This run uses the ASAP7 PDK with modified .lib files. The gates' delay, capacitance and power values were changed, so the results differ from those of the original ASAP7. The other PDK files (.lef, .gds, wire RC) are unchanged.

$ cat config.mk
export PLATFORM = asap7
export DESIGN_NAME = comp_frame_parser
export DESIGN_NICKNAME = d
export VERILOG_FILES = /design/src/rtl/comp_frame_parser_pkg.sv /design/src/rtl/comp_frame_parser_fifo.sv /design/src/rtl/comp_frame_parser.sv
export SDC_FILE = /design/constraint.sdc
export NUM_CORES = 1
export LEC_CHECK = 0
export BC_NLDM_LIB_FILES = /design/modified/asap7sc7p5t_AO_RVT_FF_nldm_211120.lib /design/modified/asap7sc7p5t_INVBUF_RVT_FF_nldm_220122.lib /design/modified/asap7sc7p5t_OA_RVT_FF_nldm_211120.lib /design/modified/asap7sc7p5t_SIMPLE_RVT_FF_nldm_211120.lib /design/modified/asap7sc7p5t_SEQ_RVT_FF_nldm_220123.lib
export BUFFER_PORTS_ARGS = -buffer_cell BUFx4_ASAP7_75t_R
export CORE_AREA = 2 2 39.5 39.7
export CORNER = BC
export DETAILED_ROUTE_END_ITERATION = 12
export DIE_AREA = 0 0 41.5 41.7
export SLEW_MARGIN = 20
export SYNTH_ARGS = -nofsm -noshare
export SYNTH_HDL_FRONTEND = slang
export SYNTH_SLANG_ARGS = --single-unit
$ cat constraint.sdc
# times in ps, capacitances in fF
create_clock -name aclk -period 1220 [get_ports aclk]
set_input_delay 244 -clock aclk [delete_from_list [all_inputs] [get_ports aclk]]
set_output_delay 244 -clock aclk [all_outputs]
set_load 5 [all_outputs]
$ cat src/rtl/comp_frame_parser_pkg.sv
// comp_frame_parser_pkg
// Shared types and constants for the compressed-frame parser.
//   - stream geometry (AXI_DATA_BITS / AXI_KEEP_BITS)
//   - page size and the width used for byte counts
//   - header field positions inside the 32-bit header word
//   - per-frame descriptor layout and the parser state enum
package comp_frame_parser_pkg;

  localparam int AXI_DATA_BITS   = 512;
  localparam int AXI_KEEP_BITS   = AXI_DATA_BITS / 8;
  localparam int PAGE_SIZE       = 4096;
  localparam int PAGE_SIZE_WIDTH = 16;

  // Header word: {uncom_size[31:16], com_size[15:0]}
  localparam int HDR_UNCOM_MSB = 31;
  localparam int HDR_UNCOM_LSB = 16;
  localparam int HDR_COM_MSB   = 15;
  localparam int HDR_COM_LSB   = 0;

  typedef enum logic {
    CFP_HEADER = 1'b0,
    CFP_BODY   = 1'b1
  } cfp_state_t;

  // err = {bad_header, len_mismatch, empty_body}
  typedef struct packed {
    logic [PAGE_SIZE_WIDTH-1:0] uncom;
    logic [PAGE_SIZE_WIDTH-1:0] com;
    logic [2:0]                 err;
  } comp_desc_t;

  // Number of valid bytes in a beat.
  function automatic logic [PAGE_SIZE_WIDTH-1:0] keep_bytes(
    input logic [AXI_KEEP_BITS-1:0] keep
  );
    logic [PAGE_SIZE_WIDTH-1:0] n;
    n = '0;
    for (int i = 0; i < AXI_KEEP_BITS; i++) begin
      n = n + PAGE_SIZE_WIDTH'(keep[i]);
    end
    return n;
  endfunction

endpackage

$ cat src/rtl/comp_frame_parser_fifo.sv
// comp_frame_parser_fifo
// Generic synchronous FIFO used to queue per-frame descriptors.
// A push while full is accepted when a pop happens in the same cycle.
// Ports:
//   aclk, aresetn   clock, synchronous active-low reset
//   i_push          write request, i_push_data payload
//   o_full          no free entry
//   i_pop           read acknowledge (head entry consumed)
//   o_valid         head entry present, o_pop_data is the head
module comp_frame_parser_fifo #(
  parameter int WIDTH = 8,
  parameter int DEPTH = 4
) (
  input  logic             aclk,
  input  logic             aresetn,
  input  logic             i_push,
  input  logic [WIDTH-1:0] i_push_data,
  output logic             o_full,
  input  logic             i_pop,
  output logic             o_valid,
  output logic [WIDTH-1:0] o_pop_data
);

  localparam int ADDR_W = (DEPTH > 1) ? $clog2(DEPTH) : 1;
  localparam int CNT_W  = ADDR_W + 1;

  logic [WIDTH-1:0]  mem_q [DEPTH];
  logic [WIDTH-1:0]  mem_d [DEPTH];
  logic [ADDR_W-1:0] wr_ptr_q, wr_ptr_d;
  logic [ADDR_W-1:0] rd_ptr_q, rd_ptr_d;
  logic [CNT_W-1:0]  count_q, count_d;
  logic              do_push, do_pop;

  assign o_full     = (count_q == CNT_W'(DEPTH));
  assign o_valid    = (count_q != '0);
  assign o_pop_data = mem_q[rd_ptr_q];
  assign do_pop     = i_pop && o_valid;
  assign do_push    = i_push && (!o_full || do_pop);

  always_comb begin
    mem_d    = mem_q;
    wr_ptr_d = wr_ptr_q;
    rd_ptr_d = rd_ptr_q;
    if (do_push) begin
      mem_d[wr_ptr_q] = i_push_data;
      wr_ptr_d        = wr_ptr_q + 1'b1;
    end
    if (do_pop) begin
      rd_ptr_d = rd_ptr_q + 1'b1;
    end
    count_d = count_q + CNT_W'(do_push) - CNT_W'(do_pop);
  end

  always_ff @(posedge aclk) begin
    if (!aresetn) begin
      wr_ptr_q <= '0;
      rd_ptr_q <= '0;
      count_q  <= '0;
    end else begin
      wr_ptr_q <= wr_ptr_d;
      rd_ptr_q <= rd_ptr_d;
      count_q  <= count_d;
    end
  end

  // Storage needs no reset: entries are only read once count_q covers them.
  always_ff @(posedge aclk) begin
    mem_q <= mem_d;
  end

endmodule

$ cat src/rtl/comp_frame_parser.sv
// comp_frame_parser
// Strips the 32-bit header {uncom_size, com_size} from each framed compressed
// stream, forwards the body unchanged (combinational, zero latency) and queues
// one descriptor {uncom, com, err} per frame.
// Build option: define COMP_FRAME_CHECK_EN to enable bad_header and
// len_mismatch detection; without it err[2:1] are constant 0.
// Ports:
//   aclk, aresetn          clock, synchronous active-low reset
//   i_data_*               framed input stream (AXI4-Stream slave)
//   o_data_*               body-only output stream (AXI4-Stream master)
//   o_desc_valid/i_desc_ready, o_desc_uncom/com/err   descriptor sideband
//   o_frames               completed body frames, wraps at 2^32
module comp_frame_parser
  import comp_frame_parser_pkg::*;
#(
  parameter int DESC_DEPTH = 4,
  parameter int MAX_UNCOM  = PAGE_SIZE
) (
  input  logic                       aclk,
  input  logic                       aresetn,
  input  logic [AXI_DATA_BITS-1:0]   i_data_tdata,
  input  logic [AXI_KEEP_BITS-1:0]   i_data_tkeep,
  input  logic                       i_data_tlast,
  input  logic                       i_data_tvalid,
  output logic                       i_data_tready,
  output logic [AXI_DATA_BITS-1:0]   o_data_tdata,
  output logic [AXI_KEEP_BITS-1:0]   o_data_tkeep,
  output logic                       o_data_tlast,
  output logic                       o_data_tvalid,
  input  logic                       o_data_tready,
  output logic                       o_desc_valid,
  input  logic                       i_desc_ready,
  output logic [PAGE_SIZE_WIDTH-1:0] o_desc_uncom,
  output logic [PAGE_SIZE_WIDTH-1:0] o_desc_com,
  output logic [2:0]                 o_desc_err,
  output logic [31:0]                o_frames
);

`ifdef COMP_FRAME_CHECK_EN
  localparam bit CHECK_EN = 1'b1;
`else
  localparam bit CHECK_EN = 1'b0;
`endif

  cfp_state_t                 state_q, state_d;
  logic [PAGE_SIZE_WIDTH-1:0] uncom_q, uncom_d;
  logic [PAGE_SIZE_WIDTH-1:0] com_size_q, com_size_d;
  logic [PAGE_SIZE_WIDTH-1:0] cnt_q, cnt_d;
  logic                       bad_hdr_q, bad_hdr_d;
  logic [31:0]                frames_q, frames_d;

  logic                       fifo_full;
  logic                       fifo_push;
  comp_desc_t                 push_desc;
  comp_desc_t                 head_desc;

  logic                       in_ready;
  logic                       out_valid;
  logic                       in_hs;

  logic [15:0]                hdr_uncom_raw;
  logic [PAGE_SIZE_WIDTH-1:0] hdr_uncom;
  logic [PAGE_SIZE_WIDTH-1:0] hdr_com;
  logic                       hdr_bad;

  logic [PAGE_SIZE_WIDTH-1:0] beat_bytes;
  logic [PAGE_SIZE_WIDTH:0]   cnt_sum;
  logic                       cnt_sat;
  logic [PAGE_SIZE_WIDTH-1:0] cnt_next;

  assign hdr_uncom_raw = i_data_tdata[HDR_UNCOM_MSB:HDR_UNCOM_LSB];
  assign hdr_uncom     = PAGE_SIZE_WIDTH'(hdr_uncom_raw);
  assign hdr_com       = PAGE_SIZE_WIDTH'(i_data_tdata[HDR_COM_MSB:HDR_COM_LSB]);
  assign hdr_bad       = (i_data_tkeep[3:0] != 4'hF)
                      || (hdr_uncom_raw == 16'd0)
                      || (32'(hdr_uncom_raw) > 32'(MAX_UNCOM));

  // One extra bit catches the carry; reaching all-ones is treated as saturated
  // since the true count can no longer be distinguished from overflow.
  assign beat_bytes = keep_bytes(i_data_tkeep);
  assign cnt_sum    = {1'b0, cnt_q} + {1'b0, beat_bytes};
  assign cnt_sat    = (cnt_sum >= {1'b0, {PAGE_SIZE_WIDTH{1'b1}}});
  assign cnt_next   = cnt_sat ? {PAGE_SIZE_WIDTH{1'b1}} : cnt_sum[PAGE_SIZE_WIDTH-1:0];

  assign in_hs = i_data_tvalid && in_ready;

  always_comb begin
    state_d    = state_q;
    uncom_d    = uncom_q;
    com_size_d = com_size_q;
    cnt_d      = cnt_q;
    bad_hdr_d  = bad_hdr_q;
    frames_d   = frames_q;
    in_ready   = 1'b0;
    out_valid  = 1'b0;
    fifo_push  = 1'b0;
    push_desc  = '0;

    unique case (state_q)
      CFP_HEADER: begin
        in_ready = !fifo_full;
        if (in_hs) begin
          if (i_data_tlast) begin
            // Header-only frame: report it immediately, stay here.
            fifo_push       = 1'b1;
            push_desc.uncom = hdr_uncom;
            push_desc.com   = '0;
            push_desc.err   = {CHECK_EN & hdr_bad, 1'b0, 1'b1};
          end else begin
            uncom_d    = hdr_uncom;
            com_size_d = hdr_com;
            bad_hdr_d  = hdr_bad;
            cnt_d      = '0;
            state_d    = CFP_BODY;
          end
        end
      end

      CFP_BODY: begin
        // The last beat is held back (valid and ready) while no descriptor
        // slot is free, so the output never sees a beat the input keeps.
        out_valid = i_data_tvalid && !(i_data_tlast && fifo_full);
        in_ready  = o_data_tready && !(i_data_tlast && fifo_full);
        if (in_hs) begin
          cnt_d = cnt_next;
          if (i_data_tlast) begin
            fifo_push       = 1'b1;
            push_desc.uncom = uncom_q;
            push_desc.com   = cnt_next;
            push_desc.err   = {CHECK_EN & bad_hdr_q,
                               CHECK_EN & (cnt_sat | (cnt_next != com_size_q)),
                               1'b0};
            frames_d        = frames_q + 32'd1;
            state_d         = CFP_HEADER;
          end
        end
      end

      default: begin
        state_d = CFP_HEADER;
      end
    endcase
  end

  always_ff @(posedge aclk) begin
    if (!aresetn) begin
      state_q    <= CFP_HEADER;
      uncom_q    <= '0;
      com_size_q <= '0;
      cnt_q      <= '0;
      bad_hdr_q  <= 1'b0;
      frames_q   <= '0;
    end else begin
      state_q    <= state_d;
      uncom_q    <= uncom_d;
      com_size_q <= com_size_d;
      cnt_q      <= cnt_d;
      bad_hdr_q  <= bad_hdr_d;
      frames_q   <= frames_d;
    end
  end

  comp_frame_parser_fifo #(
    .WIDTH ($bits(comp_desc_t)),
    .DEPTH (DESC_DEPTH)
  ) u_desc_fifo (
    .aclk        (aclk),
    .aresetn     (aresetn),
    .i_push      (fifo_push),
    .i_push_data (push_desc),
    .o_full      (fifo_full),
    .i_pop       (i_desc_ready),
    .o_valid     (o_desc_valid),
    .o_pop_data  (head_desc)
  );

  // Reset is synchronous, so handshake outputs are masked combinationally to
  // stay quiet for the whole time aresetn is low.
  assign i_data_tready = in_ready && aresetn;
  assign o_data_tvalid = out_valid && aresetn;
  assign o_data_tdata  = i_data_tdata;
  assign o_data_tkeep  = i_data_tkeep;
  assign o_data_tlast  = i_data_tlast;

  assign o_desc_uncom = head_desc.uncom;
  assign o_desc_com   = head_desc.com;
  assign o_desc_err   = head_desc.err;
  assign o_frames     = frames_q;

endmodule

$ cat asap7_excerpts/config.mk
# Some lines of asap7/config.mk
# A value set with ?= is a default, which the design's own settings replace.
export DONT_USE_CELLS          = *x1p*_ASAP7* *xp*_ASAP7*
export DONT_USE_CELLS          += SDF* ICG*
export MIN_ROUTING_LAYER       ?= M2
export MIN_CLK_ROUTING_LAYER   ?= M4
export MAX_ROUTING_LAYER       ?= M7
$ cat asap7_excerpts/tech.lef
# Some lines of asap7/lef/asap7_tech_1x_201209.lef
LAYER M1
  TYPE ROUTING ;
  DIRECTION VERTICAL ;
  PITCH 0.036 ;
  WIDTH 0.018 ;
END M1
LAYER M2
  TYPE ROUTING ;
  DIRECTION HORIZONTAL ;
  WIDTH 0.018 ;
  PITCH 0.045 0.036 ;
END M2
LAYER M3
  TYPE ROUTING ;
  DIRECTION VERTICAL ;
  PITCH 0.036 ;
  WIDTH 0.018 ;
END M3
LAYER M4
  TYPE ROUTING ;
  DIRECTION HORIZONTAL ;
  PITCH 0.048 ;
  WIDTH 0.024 ;
END M4
LAYER M5
  TYPE ROUTING ;
  DIRECTION VERTICAL ;
  PITCH 0.048 ;
  WIDTH 0.024 ;
END M5
LAYER M6
  TYPE ROUTING ;
  DIRECTION HORIZONTAL ;
  PITCH 0.064 ;
  WIDTH 0.032 ;
END M6
LAYER M7
  TYPE ROUTING ;
  DIRECTION VERTICAL ;
  PITCH 0.064 ;
  WIDTH 0.032 ;
  TYPE ROUTING ;
  DIRECTION VERTICAL ;
END M7
# Some lines of asap7/lef/asap7sc7p5t_28_R_1x_220121a.lef
SITE asap7sc7p5t
  CLASS CORE ;
  SIZE 0.054 BY 0.270 ;
END asap7sc7p5t
$ cat asap7_excerpts/setRC.tcl
# Some lines of asap7/setRC.tcl
# kohm/um and fF/um, for estimates until the routed wires are extracted.
set_layer_rc -layer M2 -resistance 4.62311E-02 -capacitance 1.84542E-01
set_layer_rc -layer M3 -resistance 3.63251E-02 -capacitance 1.53955E-01
set_layer_rc -layer M4 -resistance 2.03083E-02 -capacitance 1.89434E-01
set_layer_rc -layer M5 -resistance 1.93005E-02 -capacitance 1.71593E-01
set_layer_rc -layer M6 -resistance 1.18619E-02 -capacitance 1.76146E-01
set_layer_rc -layer M7 -resistance 1.25311E-02 -capacitance 1.47030E-01
set_wire_rc -signal -resistance 3.23151E-02 -capacitance 1.73323E-01
set_wire_rc -clock -resistance 5.13971E-02 -capacitance 1.44549E-01
$ cat asap7_excerpts/modified/cells.lib
/* modified .lib: these are not the original PDK's values */
/* An excerpt, not the whole library; the values are the modified ones that the flow read. Cells:
   for some kinds of gate, the type with the most instances after synthesis (run 1). Some cells of
   the worst setup path after synthesis (run 1) are included. Delay tables are given for some arcs
   of that path, cut to the rows and columns near its slews and loads. Where several tables fit an
   arc's edges, the slowest sets its delay; tables that set no delay on this path are left out.
   Further tables are examples, with their first few index points only. Units and nominal
   conditions, the same in each file, are given once. Other cells, attributes and tables are
   omitted. */
/* /design/modified/asap7sc7p5t_AO_RVT_FF_nldm_211120.lib (modified) */
library (asap7sc7p5t_AO_RVT_FF_nldm_211120) {
  delay_model : table_lookup;
  capacitive_load_unit (1,ff);
  leakage_power_unit : "1pW";
  time_unit : "1ps";
  voltage_unit : "1V";
  input_threshold_pct_fall : 50;
  input_threshold_pct_rise : 50;
  nom_voltage : 0.77;
  output_threshold_pct_fall : 50;
  output_threshold_pct_rise : 50;
  slew_lower_threshold_pct_fall : 10;
  slew_lower_threshold_pct_rise : 10;
  slew_upper_threshold_pct_fall : 90;
  slew_upper_threshold_pct_rise : 90;
  lu_table_template (delay_template_7x7_x1) {
    variable_1 : input_net_transition;
    variable_2 : total_output_net_capacitance;
  }
  power_lut_template (power_template_7x7_x1) {
    variable_1 : input_transition_time;
    variable_2 : total_output_net_capacitance;
  }
  cell (AO21x1_ASAP7_75t_R) {
    area : 0.08748;
    leakage_power () {
      value : 94.3174;
    }
    pin (Y) {
      direction : output;
      function : "(A1 * A2) + (B)";
      max_capacitance : 46.08;
      timing () {
        related_pin : "A1";
        timing_sense : positive_unate;
        timing_type : combinational;
        cell_rise (delay_template_7x7_x1) {
          index_1 ("5, 10, 20");
          index_2 ("0.72, 1.44");
          values ( \
            "10.8288, 12.8265", \
            "11.5999, 13.6008", \
            "12.8765, 14.9141" \
          );
        }
      }
      internal_power () {
        related_pin : "B";
        when : "(!A1 * !A2)";
        rise_power (power_template_7x7_x1) {
          index_1 ("5, 10");
          index_2 ("0.72, 1.44, 2.88");
          values ( \
            "0.200546, 0.209981, 0.218163", \
            "0.190917, 0.19868, 0.207149" \
          );
        }
      }
    }
    pin (A1) {
      direction : input;
      capacitance : 0.452606;
      rise_capacitance : 0.452606;
      fall_capacitance : 0.446466;
    }
    pin (A2) {
      direction : input;
      capacitance : 0.462946;
      rise_capacitance : 0.462946;
      fall_capacitance : 0.462821;
    }
    pin (B) {
      direction : input;
      capacitance : 0.463158;
      rise_capacitance : 0.457577;
      fall_capacitance : 0.463158;
    }
  }
}
/* /design/modified/asap7sc7p5t_INVBUF_RVT_FF_nldm_220122.lib (modified) */
library (asap7sc7p5t_INVBUF_RVT_FF_nldm_211120) {
  lu_table_template (delay_template_7x7_x1) {
    variable_1 : input_net_transition;
    variable_2 : total_output_net_capacitance;
  }
  power_lut_template (power_template_7x7_x1) {
    variable_1 : input_transition_time;
    variable_2 : total_output_net_capacitance;
  }
  cell (BUFx2_ASAP7_75t_R) {
    area : 0.0729;
    leakage_power () {
      value : 66.9735;
    }
    pin (Y) {
      direction : output;
      function : "A";
      max_capacitance : 92.16;
      internal_power () {
        related_pin : "A";
        rise_power (power_template_7x7_x1) {
          index_1 ("5, 10, 20");
          index_2 ("1.44, 2.88");
          values ( \
            "0.205029, 0.214386", \
            "0.198892, 0.20704", \
            "0.193682, 0.199374" \
          );
        }
      }
    }
    pin (A) {
      direction : input;
      capacitance : 0.577042;
      rise_capacitance : 0.577042;
      fall_capacitance : 0.576706;
    }
  }
  cell (BUFx6f_ASAP7_75t_R) {
    area : 0.1458;
    pin (Y) {
      direction : output;
      function : "A";
      max_capacitance : 184.32;
      timing () {
        related_pin : "A";
        timing_sense : positive_unate;
        timing_type : combinational;
        cell_rise (delay_template_7x7_x1) {
          index_1 ("10, 20, 40");
          index_2 ("5.76, 11.52");
          values ( \
            "18.3455, 22.0438", \
            "21.5901, 25.3044", \
            "26.0619, 29.8693" \
          );
        }
      }
    }
    pin (A) {
      direction : input;
      capacitance : 1.33316;
      rise_capacitance : 1.33316;
      fall_capacitance : 1.32962;
    }
  }
  cell (INVx1_ASAP7_75t_R) {
    area : 0.04374;
    leakage_power () {
      value : 45.6627;
    }
    pin (Y) {
      direction : output;
      function : "!A";
      max_capacitance : 46.08;
      timing () {
        related_pin : "A";
        timing_sense : negative_unate;
        timing_type : combinational;
        cell_fall (delay_template_7x7_x1) {
          index_1 ("20, 40");
          index_2 ("1.44, 2.88, 5.76");
          values ( \
            "9.34738, 13.2102, 19.5493", \
            "11.9754, 17.1988, 25.0699" \
          );
        }
      }
    }
    pin (A) {
      direction : input;
      capacitance : 0.663205;
      rise_capacitance : 0.663168;
      fall_capacitance : 0.663205;
    }
  }
}
/* /design/modified/asap7sc7p5t_OA_RVT_FF_nldm_211120.lib (modified) */
library (asap7sc7p5t_OA_RVT_FF_nldm_211120) {
  lu_table_template (delay_template_7x7_x1) {
    variable_1 : input_net_transition;
    variable_2 : total_output_net_capacitance;
  }
  cell (OA211x2_ASAP7_75t_R) {
    area : 0.11664;
    pin (Y) {
      direction : output;
      function : "(A1 * B * C) + (A2 * B * C)";
      max_capacitance : 92.16;
      timing () {
        related_pin : "A2";
        timing_sense : positive_unate;
        timing_type : combinational;
        cell_rise (delay_template_7x7_x1) {
          index_1 ("5, 10, 20");
          index_2 ("1.44, 2.88, 5.76");
          values ( \
            "20.0458, 23.1252, 28.1788", \
            "21.3197, 24.3521, 29.4179", \
            "24.322, 27.3339, 32.364" \
          );
        }
      }
    }
    pin (A1) {
      direction : input;
      capacitance : 0.362581;
      rise_capacitance : 0.359548;
      fall_capacitance : 0.362581;
    }
    pin (A2) {
      direction : input;
      capacitance : 0.382181;
      rise_capacitance : 0.381945;
      fall_capacitance : 0.382181;
    }
    pin (B) {
      direction : input;
      capacitance : 0.292801;
      rise_capacitance : 0.292801;
      fall_capacitance : 0.288295;
    }
    pin (C) {
      direction : input;
      capacitance : 0.299665;
      rise_capacitance : 0.299665;
      fall_capacitance : 0.294225;
    }
  }
  cell (OA21x2_ASAP7_75t_R) {
    area : 0.10206;
    leakage_power () {
      value : 79.3233;
    }
    pin (Y) {
      direction : output;
      function : "(A1 * B) + (A2 * B)";
      max_capacitance : 92.16;
    }
    pin (A1) {
      direction : input;
      capacitance : 0.414299;
      rise_capacitance : 0.40878;
      fall_capacitance : 0.414299;
    }
    pin (A2) {
      direction : input;
      capacitance : 0.434488;
      rise_capacitance : 0.434488;
      fall_capacitance : 0.434442;
    }
    pin (B) {
      direction : input;
      capacitance : 0.426335;
      rise_capacitance : 0.426335;
      fall_capacitance : 0.421599;
    }
  }
}
/* /design/modified/asap7sc7p5t_SIMPLE_RVT_FF_nldm_211120.lib (modified) */
library (asap7sc7p5t_SIMPLE_RVT_FF_nldm_250407) {
  lu_table_template (delay_template_7x7) {
    variable_1 : input_net_transition;
    variable_2 : total_output_net_capacitance;
  }
  cell (AND2x2_ASAP7_75t_R) {
    area : 0.08748;
    cell_leakage_power : 78.595;
    leakage_power () {
      value : 78.595;
    }
    pin (Y) {
      direction : output;
      function : "(A * B)";
      max_capacitance : 92.16;
    }
    pin (A) {
      direction : input;
      capacitance : 0.446766;
      rise_capacitance : 0.446766;
      fall_capacitance : 0.437846;
    }
    pin (B) {
      direction : input;
      capacitance : 0.455839;
      rise_capacitance : 0.45515;
      fall_capacitance : 0.455839;
    }
  }
  cell (AND5x1_ASAP7_75t_R) {
    area : 0.11664;
    pin (Y) {
      direction : output;
      function : "(A * B * C * D * E)";
      max_capacitance : 368.64;
      timing () {
        related_pin : "B";
        timing_sense : positive_unate;
        timing_type : combinational;
        cell_rise (delay_template_7x7) {
          index_1 ("10, 20");
          index_2 ("5.76, 11.52");
          values ( \
            "61.3895, 84.9526", \
            "64.3384, 87.9213" \
          );
        }
      }
    }
    pin (A) {
      direction : input;
      capacitance : 0.446967;
      rise_capacitance : 0.445492;
      fall_capacitance : 0.446967;
    }
    pin (B) {
      direction : input;
      capacitance : 0.411621;
      rise_capacitance : 0.411621;
      fall_capacitance : 0.403617;
    }
    pin (C) {
      direction : input;
      capacitance : 0.410505;
      rise_capacitance : 0.410505;
      fall_capacitance : 0.401788;
    }
    pin (D) {
      direction : input;
      capacitance : 0.41025;
      rise_capacitance : 0.41025;
      fall_capacitance : 0.401055;
    }
    pin (E) {
      direction : input;
      capacitance : 0.44272;
      rise_capacitance : 0.44272;
      fall_capacitance : 0.432839;
    }
  }
  cell (FAx1_ASAP7_75t_R) {
    area : 0.20412;
    cell_leakage_power : 143.976;
    leakage_power () {
      value : 143.976;
    }
    pin (CON) {
      direction : output;
      function : "(!A * !B) + (!A * !CI) + (!B * !CI)";
      max_capacitance : 46.08;
      timing () {
        related_pin : "CI";
        timing_sense : negative_unate;
        timing_type : combinational;
        when : "(A * !B)";
        cell_fall (delay_template_7x7) {
          index_1 ("20, 40");
          index_2 ("1.44, 2.88, 5.76");
          values ( \
            "18.691, 24.7447, 36.6836", \
            "23.6575, 30.7731, 42.905" \
          );
        }
      }
    }
    pin (SN) {
      direction : output;
      function : "(A * B * !CI) + (A * !B * CI) + (!A * B * CI) + (!A * !B * !CI)";
      max_capacitance : 46.08;
    }
    pin (A) {
      direction : input;
      capacitance : 1.79809;
      rise_capacitance : 1.79809;
      fall_capacitance : 1.79643;
    }
    pin (B) {
      direction : input;
      capacitance : 1.97294;
      rise_capacitance : 1.97006;
      fall_capacitance : 1.97294;
    }
    pin (CI) {
      direction : input;
      capacitance : 1.45314;
      rise_capacitance : 1.45116;
      fall_capacitance : 1.45314;
    }
  }
  cell (NAND2x1_ASAP7_75t_R) {
    area : 0.08748;
    cell_leakage_power : 59.1485;
    leakage_power () {
      value : 59.1485;
    }
    pin (Y) {
      direction : output;
      function : "(!A) + (!B)";
      max_capacitance : 46.08;
      timing () {
        related_pin : "A";
        timing_sense : negative_unate;
        timing_type : combinational;
        cell_rise (delay_template_7x7) {
          index_1 ("5, 10");
          index_2 ("0.72, 1.44");
          values ( \
            "6.1264, 7.70819", \
            "7.42124, 9.01248" \
          );
        }
      }
    }
    pin (A) {
      direction : input;
      capacitance : 0.938713;
      rise_capacitance : 0.938713;
      fall_capacitance : 0.90942;
    }
    pin (B) {
      direction : input;
      capacitance : 0.940078;
      rise_capacitance : 0.938678;
      fall_capacitance : 0.940078;
    }
  }
  cell (NOR2x1_ASAP7_75t_R) {
    area : 0.08748;
    cell_leakage_power : 29.8174;
    leakage_power () {
      value : 29.8174;
    }
    pin (Y) {
      direction : output;
      function : "(!A * !B)";
      max_capacitance : 46.08;
      timing () {
        related_pin : "A";
        timing_sense : negative_unate;
        timing_type : combinational;
        cell_rise (delay_template_7x7) {
          index_1 ("5, 10");
          index_2 ("0.72, 1.44, 2.88");
          values ( \
            "6.31528, 8.07355, 11.5125", \
            "7.44964, 9.26403, 12.7202" \
          );
        }
      }
    }
    pin (A) {
      direction : input;
      capacitance : 0.784397;
      rise_capacitance : 0.75798;
      fall_capacitance : 0.784397;
    }
    pin (B) {
      direction : input;
      capacitance : 0.795017;
      rise_capacitance : 0.795017;
      fall_capacitance : 0.793606;
    }
  }
  cell (OR2x2_ASAP7_75t_R) {
    area : 0.08748;
    cell_leakage_power : 74.7593;
    leakage_power () {
      value : 74.7593;
    }
    pin (Y) {
      direction : output;
      function : "(A) + (B)";
      max_capacitance : 92.16;
    }
    pin (A) {
      direction : input;
      capacitance : 0.556895;
      rise_capacitance : 0.544666;
      fall_capacitance : 0.556895;
    }
    pin (B) {
      direction : input;
      capacitance : 0.554881;
      rise_capacitance : 0.554881;
      fall_capacitance : 0.554327;
    }
  }
  cell (OR4x1_ASAP7_75t_R) {
    area : 0.10206;
    pin (Y) {
      direction : output;
      function : "(A) + (B) + (C) + (D)";
      max_capacitance : 46.08;
      timing () {
        related_pin : "D";
        timing_sense : positive_unate;
        timing_type : combinational;
        cell_fall (delay_template_7x7) {
          index_1 ("5, 10, 20");
          index_2 ("0.72, 1.44");
          values ( \
            "28.7895, 32.0413", \
            "29.6878, 32.9372", \
            "31.3898, 34.6482" \
          );
        }
      }
    }
    pin (A) {
      direction : input;
      capacitance : 0.637222;
      rise_capacitance : 0.637222;
      fall_capacitance : 0.635719;
    }
    pin (B) {
      direction : input;
      capacitance : 0.595236;
      rise_capacitance : 0.58408;
      fall_capacitance : 0.595236;
    }
    pin (C) {
      direction : input;
      capacitance : 0.593964;
      rise_capacitance : 0.581676;
      fall_capacitance : 0.593964;
    }
    pin (D) {
      direction : input;
      capacitance : 0.61153;
      rise_capacitance : 0.59817;
      fall_capacitance : 0.61153;
    }
  }
  cell (TIELOx1_ASAP7_75t_R) {
    area : 0.04374;
    cell_leakage_power : 0.944717;
    leakage_power () {
      value : 0.944717;
    }
    pin (L) {
      direction : output;
      function : "0";
    }
  }
  cell (XNOR2x2_ASAP7_75t_R) {
    area : 0.16038;
    cell_leakage_power : 149.734;
    leakage_power () {
      value : 149.734;
    }
    pin (Y) {
      direction : output;
      function : "(A * B) + (!A * !B)";
      max_capacitance : 92.16;
      timing () {
        related_pin : "B";
        timing_sense : non_unate;
        timing_type : combinational;
        cell_rise (delay_template_7x7) {
          index_1 ("5, 10, 20");
          index_2 ("1.44, 2.88, 5.76");
          values ( \
            "25.9589, 28.8685, 34.0678", \
            "27.8374, 30.738, 35.9437", \
            "31.2093, 34.1082, 39.3178" \
          );
        }
      }
    }
    pin (A) {
      direction : input;
      capacitance : 0.85497;
      rise_capacitance : 0.849906;
      fall_capacitance : 0.85497;
    }
    pin (B) {
      direction : input;
      capacitance : 0.801329;
      rise_capacitance : 0.801329;
      fall_capacitance : 0.725391;
    }
  }
}
/* /design/modified/asap7sc7p5t_SEQ_RVT_FF_nldm_220123.lib (modified) */
library (asap7sc7p5t_SEQ_RVT_FF_nldm_220123) {
  lu_table_template (delay_template_7x7) {
    variable_1 : input_net_transition;
    variable_2 : total_output_net_capacitance;
  }
  power_lut_template (passive_power_template_7x1) {
    variable_1 : input_transition_time;
  }
  cell (DFFHQNx1_ASAP7_75t_R) {
    area : 0.2916;
    leakage_power () {
      value : 207.963;
    }
    pin (QN) {
      direction : output;
      function : "IQN";
      max_capacitance : 46.08;
      timing () {
        related_pin : "CLK";
        timing_sense : non_unate;
        timing_type : rising_edge;
        cell_rise (delay_template_7x7) {
          index_1 ("5, 10, 20");
          index_2 ("0.72, 1.44");
          values ( \
            "49.6197, 54.5167", \
            "51.9319, 56.7704", \
            "55.7008, 60.6007" \
          );
        }
      }
    }
    pin (CLK) {
      direction : input;
      capacitance : 0.381067;
      rise_capacitance : 0.377738;
      fall_capacitance : 0.381067;
      internal_power () {
        when : "(!D * !QN)";
        fall_power (passive_power_template_7x1) {
          index_1 ("5, 10, 20");
          values ( \
            "1.1825, 1.17295, 1.16446" \
          );
        }
      }
    }
    pin (D) {
      direction : input;
      capacitance : 0.453585;
      rise_capacitance : 0.453585;
      fall_capacitance : 0.452057;
    }
    ff (IQN,IQNN) {
      clocked_on : "CLK";
      next_state : "!D";
    }
  }
}
# results with the modified .lib
# Use of the excerpt's cells after synthesis (run 1)
[synth_cells_by_type]
columns = ["cell", "n", "area_um2"]
rows = [
  ["BUFx2", 745, 54.310],
  ["INVx1", 261, 11.416],
  ["DFFHQNx1", 204, 59.486],
  ["AO21x1", 172, 15.047],
  ["NAND2x1", 100, 8.748],
  ["OA21x2", 97, 9.900],
  ["NOR2x1", 78, 6.823],
  ["FAx1", 58, 11.839],
  ["OA211x2", 57, 6.648],
  ["OR2x2", 57, 4.986],
  ["AND2x2", 49, 4.287],
  ["XNOR2x2", 30, 4.811],
  ["OR4x1", 19, 1.939],
  ["AND5x1", 3, 0.350],
  ["BUFx6f", 1, 0.146],
  ["TIELOx1", 1, 0.044],
  ["other types (24)", 166, 19.187],
  ["all cells", 2098, 219.968],
]

# Worst setup path after synthesis (run 1), arc by arc
# Ideal clock, no wire load.
[synth_path_start]
kind = "input-to-reg"
port_arrival_ps = 244.0
[synth_arcs]
columns = ["cell", "pins", "edge_in_out", "input_slew_ps", "fanout", "output_load_fF", "cell_delay_ps", "t_out_ps"]
rows = [
  ["FAx1", "A->SN", "rise->rise", 0.0, 1, 1.97, 40.1, 284.1],
  ["FAx1", "B->CON", "rise->fall", 46.2, 1, 1.80, 27.7, 311.8],
  ["FAx1", "CON->SN", "fall->rise", 34.1, 1, 0.66, 15.3, 327.2],
  ["INVx1", "A->Y", "rise->fall", 26.9, 1, 1.45, 10.3, 337.5],
  ["FAx1", "CI->CON", "fall->rise", 12.5, 1, 1.97, 22.6, 360.1],
  ["FAx1", "CON->SN", "rise->fall", 38.4, 1, 0.66, 13.4, 373.5],
  ["INVx1", "A->Y", "fall->rise", 19.3, 1, 1.97, 12.0, 385.4],
  ["FAx1", "B->CON", "rise->fall", 15.2, 1, 1.97, 20.5, 406.0],
  ["FAx1", "CON->SN", "fall->rise", 29.2, 1, 0.66, 14.4, 420.4],
  ["INVx1", "A->Y", "rise->fall", 24.6, 1, 1.97, 11.5, 431.9],
  ["FAx1", "B->CON", "fall->rise", 14.1, 1, 1.97, 24.4, 456.4],
  ["FAx1", "CON->SN", "rise->fall", 38.5, 1, 0.66, 13.4, 469.8],
  ["(+10 left out)", "--", "--", "--", "--", "--", "--", "--"],
  ["FAx1", "CI->CON", "fall->rise", 12.0, 2, 2.11, 23.2, 642.2],
  ["FAx1", "CI->CON", "rise->fall", 39.9, 2, 1.67, 24.8, 667.0],
  ["MAJx2", "C->Y", "fall->fall", 32.5, 1, 0.95, 25.1, 692.1],
  ["MAJx2", "C->Y", "fall->fall", 8.4, 3, 2.41, 22.4, 714.4],
  ["OR4x1", "D->Y", "fall->fall", 12.3, 2, 1.27, 32.6, 747.0],
  ["AND2x2", "A->Y", "fall->fall", 15.5, 1, 0.73, 25.5, 772.5],
  ["XNOR2x2", "B->Y", "fall->rise", 8.4, 3, 1.30, 27.0, 799.5],
  ["AND5x1", "B->Y", "rise->rise", 10.9, 1, 0.44, 39.9, 839.4],
  ["AND5x1", "E->Y", "rise->rise", 15.9, 2, 0.76, 45.4, 884.8],
  ["OA211x2", "A2->Y", "rise->rise", 18.9, 1, 1.33, 23.8, 908.6],
  ["BUFx6f", "A->Y", "rise->rise", 10.9, 6, 6.03, 18.8, 927.4],
  ["OR2x6", "A->Y", "rise->rise", 12.0, 1, 0.45, 17.3, 944.7],
]
[synth_path_end]
arrival_ps = 944.7
required_time_ps = 1198.0
path_slack_ps = 253.3

# results with the modified .lib
==> results.toml, run 1 <==
[clock_network]
tritoncts = "built"
cts_setup_buffers = 0
clock_latency_ps = 85
cts_buffers = 13
cts.htree.levels = 1
clock_path_buffers = 3
cts_sinks = 204
clockRootBuffer = "BUFx8"
cts_resized = 0
path_clk_slew_ps = 15
hold_buffers = 0

[sta]
worst_pin_slew_ps = 227.8
period_minus_slack_ps = 955.7
setup_tns_ps = 0
hold_viol = 0
rsz0062_at_grt = "false"
hold_ws_ps = 52.59
finalCritPeriodShare_pct = 78.33
final_max_slew_viol_count = 0
fmax_mhz = 1046
setup_viol = 0
fin_ws_ps = 264.3
relSlewSlack_pct = 28.82
clock_skew_ps = 6.530

[logic_synthesis]
ys_warn_count = 1
yosysTopAreaCell = "DFFHQNx1"
synth_area_um2 = 220.0
syn_area_per_cell_um2 = 0.1048
synth_top_cells_by_area = "DFFHQNx1, BUFx2, AO21x1, FAx1, INVx1"
synth_top_area_share_pct = 27.04
ys_top_cells_by_count = "BUFx2, INVx1, DFFHQNx1"
synth_flop_cell = "DFFHQNx1"
synth_most_common_cell = "BUFx2"
yosysUniqueCellTypes = 40
yosysSeqAreaShare_pct = 27.04
ys_async_sr_fraction_pct = 0
synthCells = 2098
synth_seq_cells = 204

[floorplan]
fp.coreArea_um2 = 1404
die_area_um2 = 1731
num_rows = 139
die_w_um = 41.50
io_pins = 1229
fp.dieH_um = 41.70
start_util_pct = 15.66

[detailed_routing]
drt_iter0_drc = 316
via_per_inst = 7.105
dr.pass1.iters = 4
m2_length_um = 2371
drc = 0
final_antenna_net_count = 0
m4_length_um = 1609
wl_per_cell_um = 3.792
via_count = 13940
drt_wl_total_um = 7440
wl_m3_um = 2368

[worst_setup_path]
cp-end-kind = "flop"
crit_family = "adder cells"
crit_top_cell = "FAx1"
start_kind = "input port"
required_ps = 1291
path_buf_inv = 8
slowest_stage = "FAx1"
slowest_delay_ps = 71
critPathKind = "input port to flop"
cp.arrival_ps = 1027
crit_path_max_fanout = 6

[grt]
grt_usage_pct = 4.879
overflow = 0
grt_pass1_wl_um = 9826
grt_pass1_vias = 12690
grt_max_degree = 69

[placement]
dp_hpwl_um = 6052
post-place-ws_ps = 151.8
dpl.cell_count = 1940
placed_cell_area_um2 = 200.1
routabilityCongestion = 0.5568
port_buffers = 234

[flow_run]
drv_cap = 0

[finish]
stdcell_area_um2 = 205.2
utilization_pct = 14.61
drive_gt1_share_pct = 36.31
fin_cells = 1962
area_delta_synth_final_pct = -6.701
antenna_cells = 0
final_nets = 2247

[pwr]
p_per_area_nw_per_um2 = 10960
power.total_mw = 2.250
peakVddDrop_v = 0.009419
leakage_nw = 135.6

[worst_hold_path]
hold_path_class = "flop to flop"

[run_status]
status = "complete, no violations"
-- state kept, by name, indices dropped and copies added (netlist names) --
name,cells
cnt_q,16
u_desc_fifo.wr_ptr_q,2
uncom_q,16
state_q,1
u_desc_fifo.rd_ptr_q,2
u_desc_fifo.mem_q,132
u_desc_fifo.count_q,3
o_frames,32
-- layout make-up --
cell class / instances / area (um^2)
Fill cell: 5528 / 1199
Tie cell: 2 / 0.08748
Sequential cell: 204 / 59.52
Inverter: 261 / 11.42
Clock inverter: 4 / 0.8456
Tap cell: 348 / 10.15
Clock buffer: 18 / 4.316
Timing Repair Buffer: 239 / 24.32
Multi-Input combinational cell: 886 / 94.58
-- tightest hold or removal path, cell delays in order, from the launching register on --
cell and delay (ps):
DFFHQNx1 52, INVx1 7, AO21x1 12
-- routing by layer --
metal  share of wire [%]  vias to the layer above  track usage [%]
M5                   7.9                      452            1.712
M3                    32                      942            6.722
M6                   6.0                       34            3.095
M1                     -                     4831                -
M7                  0.74                        -           0.2988
M4                    22                      699            5.567
M2                    32                     6982            8.786
-- cell usage in the layout, fill, tap and decap left out, types with 3 or more instances in the layout --
| cell type | count |
|---|---|
| OR3x2 | 3 |
| BUFx4f | 3 |
| INVx1 | 261 |
| NOR2x1 | 78 |
| XOR2x2 | 6 |
| OR5x1 | 6 |
| XNOR2x2 | 30 |
| OR2x6 | 7 |
| XOR2x1 | 3 |
| BUFx16f | 10 |
| AOI21x1 | 3 |
| MAJx2 | 7 |
| AND2x2 | 49 |
| AND3x1 | 47 |
| BUFx8 | 3 |
| NOR3x1 | 4 |
| AND5x1 | 3 |
| OR2x2 | 57 |
| OR3x1 | 27 |
| OR4x1 | 19 |
| OA21x2 | 97 |
| BUFx4 | 234 |
| AO32x1 | 22 |
| FAx1 | 58 |
| OA211x2 | 57 |
| XNOR2x1 | 4 |
| OAI21x1 | 9 |
| DFFHQNx1 | 203 |
| BUFx3 | 5 |
| AND4x1 | 3 |
| NAND2x1 | 100 |
| OA31x2 | 3 |
| AO21x1 | 172 |
-- where the power goes --
group / internal, mW / leakage (nW) / switching, mW
Combinational: 0.810 / 87.1 / 0.636
Sequential: 0.590 / 44.6 / 0.0380
Clock: 0.0918 / 3.83 / 0.0842
-- cells by family (layout without fill, tap and decap cells) --
family	count (synthesis)	count (layout)	share of synthesized area, %
AO/OA/AOI/OAI	370	370	17.03
XOR/XNOR	43	43	3.182
adder cells (fa/ha/maj)	65	65	5.800
buffers and inverters	1007	522	29.95
flip-flops	204	204	27.04
other	1	2	0.01988
AND/OR/NAND/NOR	408	408	16.98
-- final timing paths --
check                                     endpoint  cells after the start  slack, ps                             from
setup / recovery  u_desc_fifo.mem_q[111]$_DFFE_PP_                     28        264                  i_data_tkeep[1]
hold / removal     u_desc_fifo.mem_q[39]$_DFFE_PP_                      2         53  u_desc_fifo.mem_q[39]$_DFFE_PP_
setup reg to reg  u_desc_fifo.mem_q[111]$_DFFE_PP_                     26        458            cnt_q[0]$_SDFFE_PN0P_
hold reg to reg    u_desc_fifo.mem_q[39]$_DFFE_PP_                      2         53  u_desc_fifo.mem_q[39]$_DFFE_PP_
Note: power is estimated with default switching activity, not from simulation.
==> run 2, diff against run 1 <==
clock period = 880 ps   (was 1220 ps; I/O delays follow)
# results with the modified .lib
==> run 2 against run 1 <==
  * Combinational power grew 62%
  * Wire length is 6.7% higher
  * Cell count increased by 2.2%
  * Critical endpoint is now u_desc_fifo.mem_q[114]$_DFFE_PP_
  * First-iteration DRC count grew 19%
  * Largest power group unchanged
  * Clock skew grew 2.5 ps
  * Setup slack got worse by 240 ps
  * Highest routed layer unchanged
  * Hold slack got worse by 0.13 ps
  * Via count rose by 2.1%
  * Critical path type unchanged
  * Final area up 2.1%
  * Count of clock-buffer cells in the layout grew 1
  * Core utilization up 0.31 points
  * Clock power grew 30%
==> results.toml, run 2 (synthesis gave the netlist of run 1 again) <==
[run_status]
status = "complete, no violations"

[floorplan]
num_rows = 139
fp.coreArea_um2 = 1404
die_area_um2 = 1731
start_util_pct = 15.66
fp.dieH_um = 41.70
io_pins = 1229
die_w_um = 41.50

[detailed_routing]
via_per_inst = 7.102
m4_length_um = 1732
wl_per_cell_um = 3.958
final_antenna_net_count = 0
drc = 0
m2_length_um = 2295
wl_m3_um = 2641
dr.pass1.iters = 4
via_count = 14240
top_layer = "M7"
drt_wl_total_um = 7935
drt_iter0_drc = 376

[finish]
final_common_cell = "INVx1"
final_nets = 2292
antenna_cells = 0
area_delta_synth_final_pct = -4.699
layout_common_cells = "INVx1, BUFx4, DFFHQNx1, AO21x1, NAND2x1"
nFillCells = 5475
drive_gt1_share_pct = 38.99
largest_reg_flops = 132
stdcell_area_um2 = 209.6
largest-register = "u_desc_fifo.mem_q"

[sta]
setup_tns_ps = 0
setup_viol = 0
finalCritPeriodShare_pct = 97.57
hold_ws_ps = 52.47
worst_pin_slew_ps = 205.9
rsz0062_at_grt = "true"
period_minus_slack_ps = 858.6
clock_skew_ps = 9.043
fmax_mhz = 1165
hold_viol = 0
fin_ws_ps = 21.43
final_max_slew_viol_count = 0
relSlewSlack_pct = 35.65

[worst_setup_path]
crit_path_max_fanout = 6
required_ps = 950
slowest_stage = "AND5x2"
r2r_slack_ps = 131
critPathKind = "input port to flop"
start_kind = "input port"
cp.arrival_ps = 928
reg2reg_depth = 26
r2r-start = "cnt_q[0]$_SDFFE_PN0P_"
slowest_delay_ps = 43
crit_top_cell = "FAx1"
cp-end-kind = "flop"
crit_path_start = "i_data_tkeep[61]"
r2r_end = "u_desc_fifo.mem_q[114]$_DFFE_PP_"

[placement]
routabilityCongestion = 0.5652
port_buffers = 234
placed_cell_area_um2 = 203.7
dp_hpwl_um = 6517
post-place-ws_ps = -79.63

[pwr]
peakVddDrop_v = 0.01619
power.total_mw = 3.452
leakage_nw = 139.2
p_per_area_nw_per_um2 = 16470

[flow_run]
drv_cap = 0

[clock_network]
clock_latency_ps = 86
hold_buffers = 0
cts_sinks = 204
cts_buffers = 12
clock_path_buffers = 3
path_clk_slew_ps = 18
cts.htree.levels = 1
tritoncts = "built"
clockRootBuffer = "BUFx8"

[worst_hold_path]
hold_path_class = "flop to flop"
holdCritStartpoint = "u_desc_fifo.mem_q[40]$_DFFE_PP_"
whs_endpoint = "u_desc_fifo.mem_q[40]$_DFFE_PP_"
hold_depth = 2

[grt]
grt_pass1_wl_um = 10310
grt_pass1_vias = 12750
grt_max_degree = 72
overflow = 0
grt_usage_pct = 5.189
==> run 2: area by class of cell <==
type | instances | area, um^2 | share of cell area, %
inverter | 261 | 11.72 | 5.592
multi-input combinational | 886 | 94.97 | 45.31
tie | 2 | 0.08748 | 0.04173
clock buffer | 19 | 4.345 | 2.073
tap | 348 | 10.15 | 4.841
timing repair buffer | 285 | 28.84 | 13.76
sequential | 204 | 59.52 | 28.39
==> run 2: layer usage <==
| layer | vias to the layer above | global-route usage, % |
|---|---|---|
| M6 | 30 | 3.320 |
| M7 | - | 0.3051 |
| M2 | 7211 | 8.526 |
| M3 | 962 | 7.501 |
| M1 | 4917 | - |
| M5 | 422 | 2.171 |
| M4 | 697 | 5.997 |
==> run 2: where the power goes <==
group / internal (mW) / switching [mW] / total, mW
clock network: 0.121 / 0.108 / 0.229
logic: 1.39 / 0.964 / 2.35
registers: 0.818 / 0.0533 / 0.871
==> run 2: worst max path at each step <==
stage,endpoint,slack (ps),cells after the start
4_1_cts,u_desc_fifo.mem_q[111]$_DFFE_PP_,19,28
5_1_grt,u_desc_fifo.mem_q[111]$_DFFE_PP_,-4,30
3_3_place_gp,u_desc_fifo.mem_q[111]$_DFFE_PP_,-76,28
3_5_place_dp,u_desc_fifo.mem_q[111]$_DFFE_PP_,-80,28
6_report,u_desc_fifo.mem_q[114]$_DFFE_PP_,21,31
2_1_floorplan,u_desc_fifo.mem_q[110]$_DFFE_PP_,-14,25
==> run 2: critical path: cells and delay by family <==
family | cells | cell delay, ps
compound gates | 4 | 82
buf+inv | 11 | 142
fa+ha+maj | 12 | 402
xor+xnor | 1 | 27
simple gates | 3 | 96
==> run 2: timing repair <==
action                                 4_1_cts  5_1_grt
gates resized for setup                      0       25
endpoints found under the hold margin        0        0
setup buffers                                0        5
setup endpoints to repair                    0       11
==> run 2: per-stage QoR <==
stage / utilization, % / cells
6_report: 14.93 / 2005
5_1_grt: 14.93 / 2005
4_1_cts: 14.81 / 1998
3_5_place_dp: 14.50 / 1979
3_3_place_gp: 14.50 / 1979
2_1_floorplan: - / 2099
==> run 3, diff against run 2 <==
REMOVE_ABC_BUFFERS = 1   (was not set)
# results with the modified .lib
==> run 3 against run 2 <==
  * Via count grew 5.8%
  * Hold slack improved by 0.34 ps
  * Count of clock-buffer cells in the layout increased by 1
  * Sequential share of layout area rose by 0.17 points
  * Die area is the same
  * Maximum frequency hardly changed
  * Critical endpoint is now u_desc_fifo.mem_q[110]$_DFFE_PP_
==> results.toml, run 3 (synthesis gave the netlist of run 1 again) <==
[pwr]
p_int_mw = 2.301
power.total_mw = 3.412
leakage_nw = 138.5
p_per_area_nw_per_um2 = 16380
pwr-share-comb_pct = 67.7
peakVddDrop_v = 0.01562
clkPwrFrac_pct = 6.8
pwr-share-seq_pct = 25.6
sw_frac_of_total_pct = 32.56
p_switching_mw = 1.111

[worst_hold_path]
hold_path_class = "flop to flop"
hold_depth = 2
whs_endpoint = "u_desc_fifo.mem_q[39]$_DFFE_PP_"
holdCritStartpoint = "u_desc_fifo.mem_q[39]$_DFFE_PP_"

[floorplan]
fp.coreArea_um2 = 1404
num_rows = 139
die_w_um = 41.50
start_util_pct = 15.66
fp.dieH_um = 41.70
io_pins = 1229
die_area_um2 = 1731

[sta]
fmax_mhz = 1166
fin_ws_ps = 22.10
rsz0062_at_grt = "true"
relSlewSlack_pct = 30.83
period_minus_slack_ps = 857.9
final_max_slew_viol_count = 0
hold_viol = 0
clock_skew_ps = 6.475
setup_viol = 0
finalCritPeriodShare_pct = 97.49
worst_pin_slew_ps = 221.4
hold_ws_ps = 52.81
setup_tns_ps = 0

[worst_setup_path]
path_buf_inv = 9
cp-end-kind = "flop"
crit_path_max_fanout = 6
critPathKind = "input port to flop"
crit_path_start = "i_data_tkeep[51]"
r2r-start = "cnt_q[0]$_SDFFE_PN0P_"
start_kind = "input port"
reg2reg_depth = 26
cp.arrival_ps = 925
slowest_delay_ps = 50
required_ps = 947
r2r_end = "u_desc_fifo.mem_q[110]$_DFFE_PP_"
crit_top_cell = "FAx1"
crit_family = "adder cells"
r2r_slack_ps = 119
slowest_stage = "FAx1"

[detailed_routing]
drc = 0
final_antenna_net_count = 0
wl_per_cell_um = 15.05
drt_wl_total_um = 29920
via_per_inst = 7.581
via_count = 15070
dr.pass1.iters = 4
drt_iter0_drc = 416

[clock_network]
path_clk_slew_ps = 15
clock_path_buffers = 3
cts_buffers = 12
cts_sinks = 204
hold_buffers = 0
cts.htree.levels = 1
clock_latency_ps = 82
tritoncts = "built"
clockRootBuffer = "BUFx8"

[grt]
grt_max_degree = 74
grt_pass1_wl_um = 32340
grt_usage_pct = 19.85
overflow = 0
grt_pass1_vias = 12380

[finish]
area_delta_synth_final_pct = -5.276
largest-register = "u_desc_fifo.mem_q"
antenna_cells = 0
final_common_cell = "INVx1"
stdcell_area_um2 = 208.4
layout_common_cells = "INVx1, BUFx4, DFFHQNx1, AO21x1, NAND2x1"
drive_gt1_share_pct = 38.48
largest_reg_flops = 132
final_nets = 2274

[placement]
dp_hpwl_um = 28750
placed_cell_area_um2 = 201.8
port_buffers = 234
routabilityCongestion = 0.9166
post-place-ws_ps = -80.52

[flow_run]
drv_cap = 0

[run_status]
status = "complete, no violations"
[run 3: area by class of cell]
cell class                 instances  area (um^2)
timing repair buffer             267        27.45
clock buffer                      20        4.418
tap                              348        10.15
multi-input combinational        886        94.97
inverter                         261        11.77
fill                            5544         1196
sequential                       204        59.52
tie                                2      0.08748
[run 3: tightest hold or removal path, stage by stage, from the launching register on]
cell,delay (ps)
DFFHQNx1,52
INVx1,7
AO21x1,13
[run 3: per-stage QoR]
step	util (%)	std cells
floorplan	-	1353
global placement	14.37	1959
detailed placement	14.37	1959
CTS	14.68	1979
global route	14.84	1988
finish	14.84	1988
[run 3: what timing repair did]
| item | 4_1_cts | 5_1_grt |
|---|---|---|
| gates resized for setup | 0 | 52 |
| endpoints found under the setup margin | 0 | 11 |
| setup buffers | 0 | 7 |
[run 3: worst max-delay path by stage]
stage	endpoint	slack [ps]	depth (start not counted)
after CTS	u_desc_fifo.mem_q[109]$_DFFE_PP_	13	28
final	u_desc_fifo.mem_q[110]$_DFFE_PP_	22	29
after floorplan	u_desc_fifo.mem_q[109]$_DFFE_PP_	-14	26
after global placement	u_desc_fifo.mem_q[111]$_DFFE_PP_	-70	25
after global routing	u_desc_fifo.mem_q[109]$_DFFE_PP_	-8	29
after detailed placement	u_desc_fifo.mem_q[109]$_DFFE_PP_	-81	28
[run 3: routing by layer]
layer	track usage (%)	wire length, um	vias up	part of all wire, %
M5	51.76	13040	368	44
M3	5.560	2267	1449	7.6
M6	6.695	1055	176	3.5
M7	11.93	2159	-	7.2
M2	7.690	2092	7081	7.0
M4	34.53	9305	1115	31
M1	-	-	4882	-
[run 3: power by group through the flow]
stage	clock network [mW]	logic [mW]	registers, mW
detailed placement	0	2.26	0.896
global route	0.238	2.40	0.877
global placement	0	2.25	0.896
finish	0.231	2.31	0.873
CTS	0.229	2.27	0.876
floorplan	0	1.72	0.898
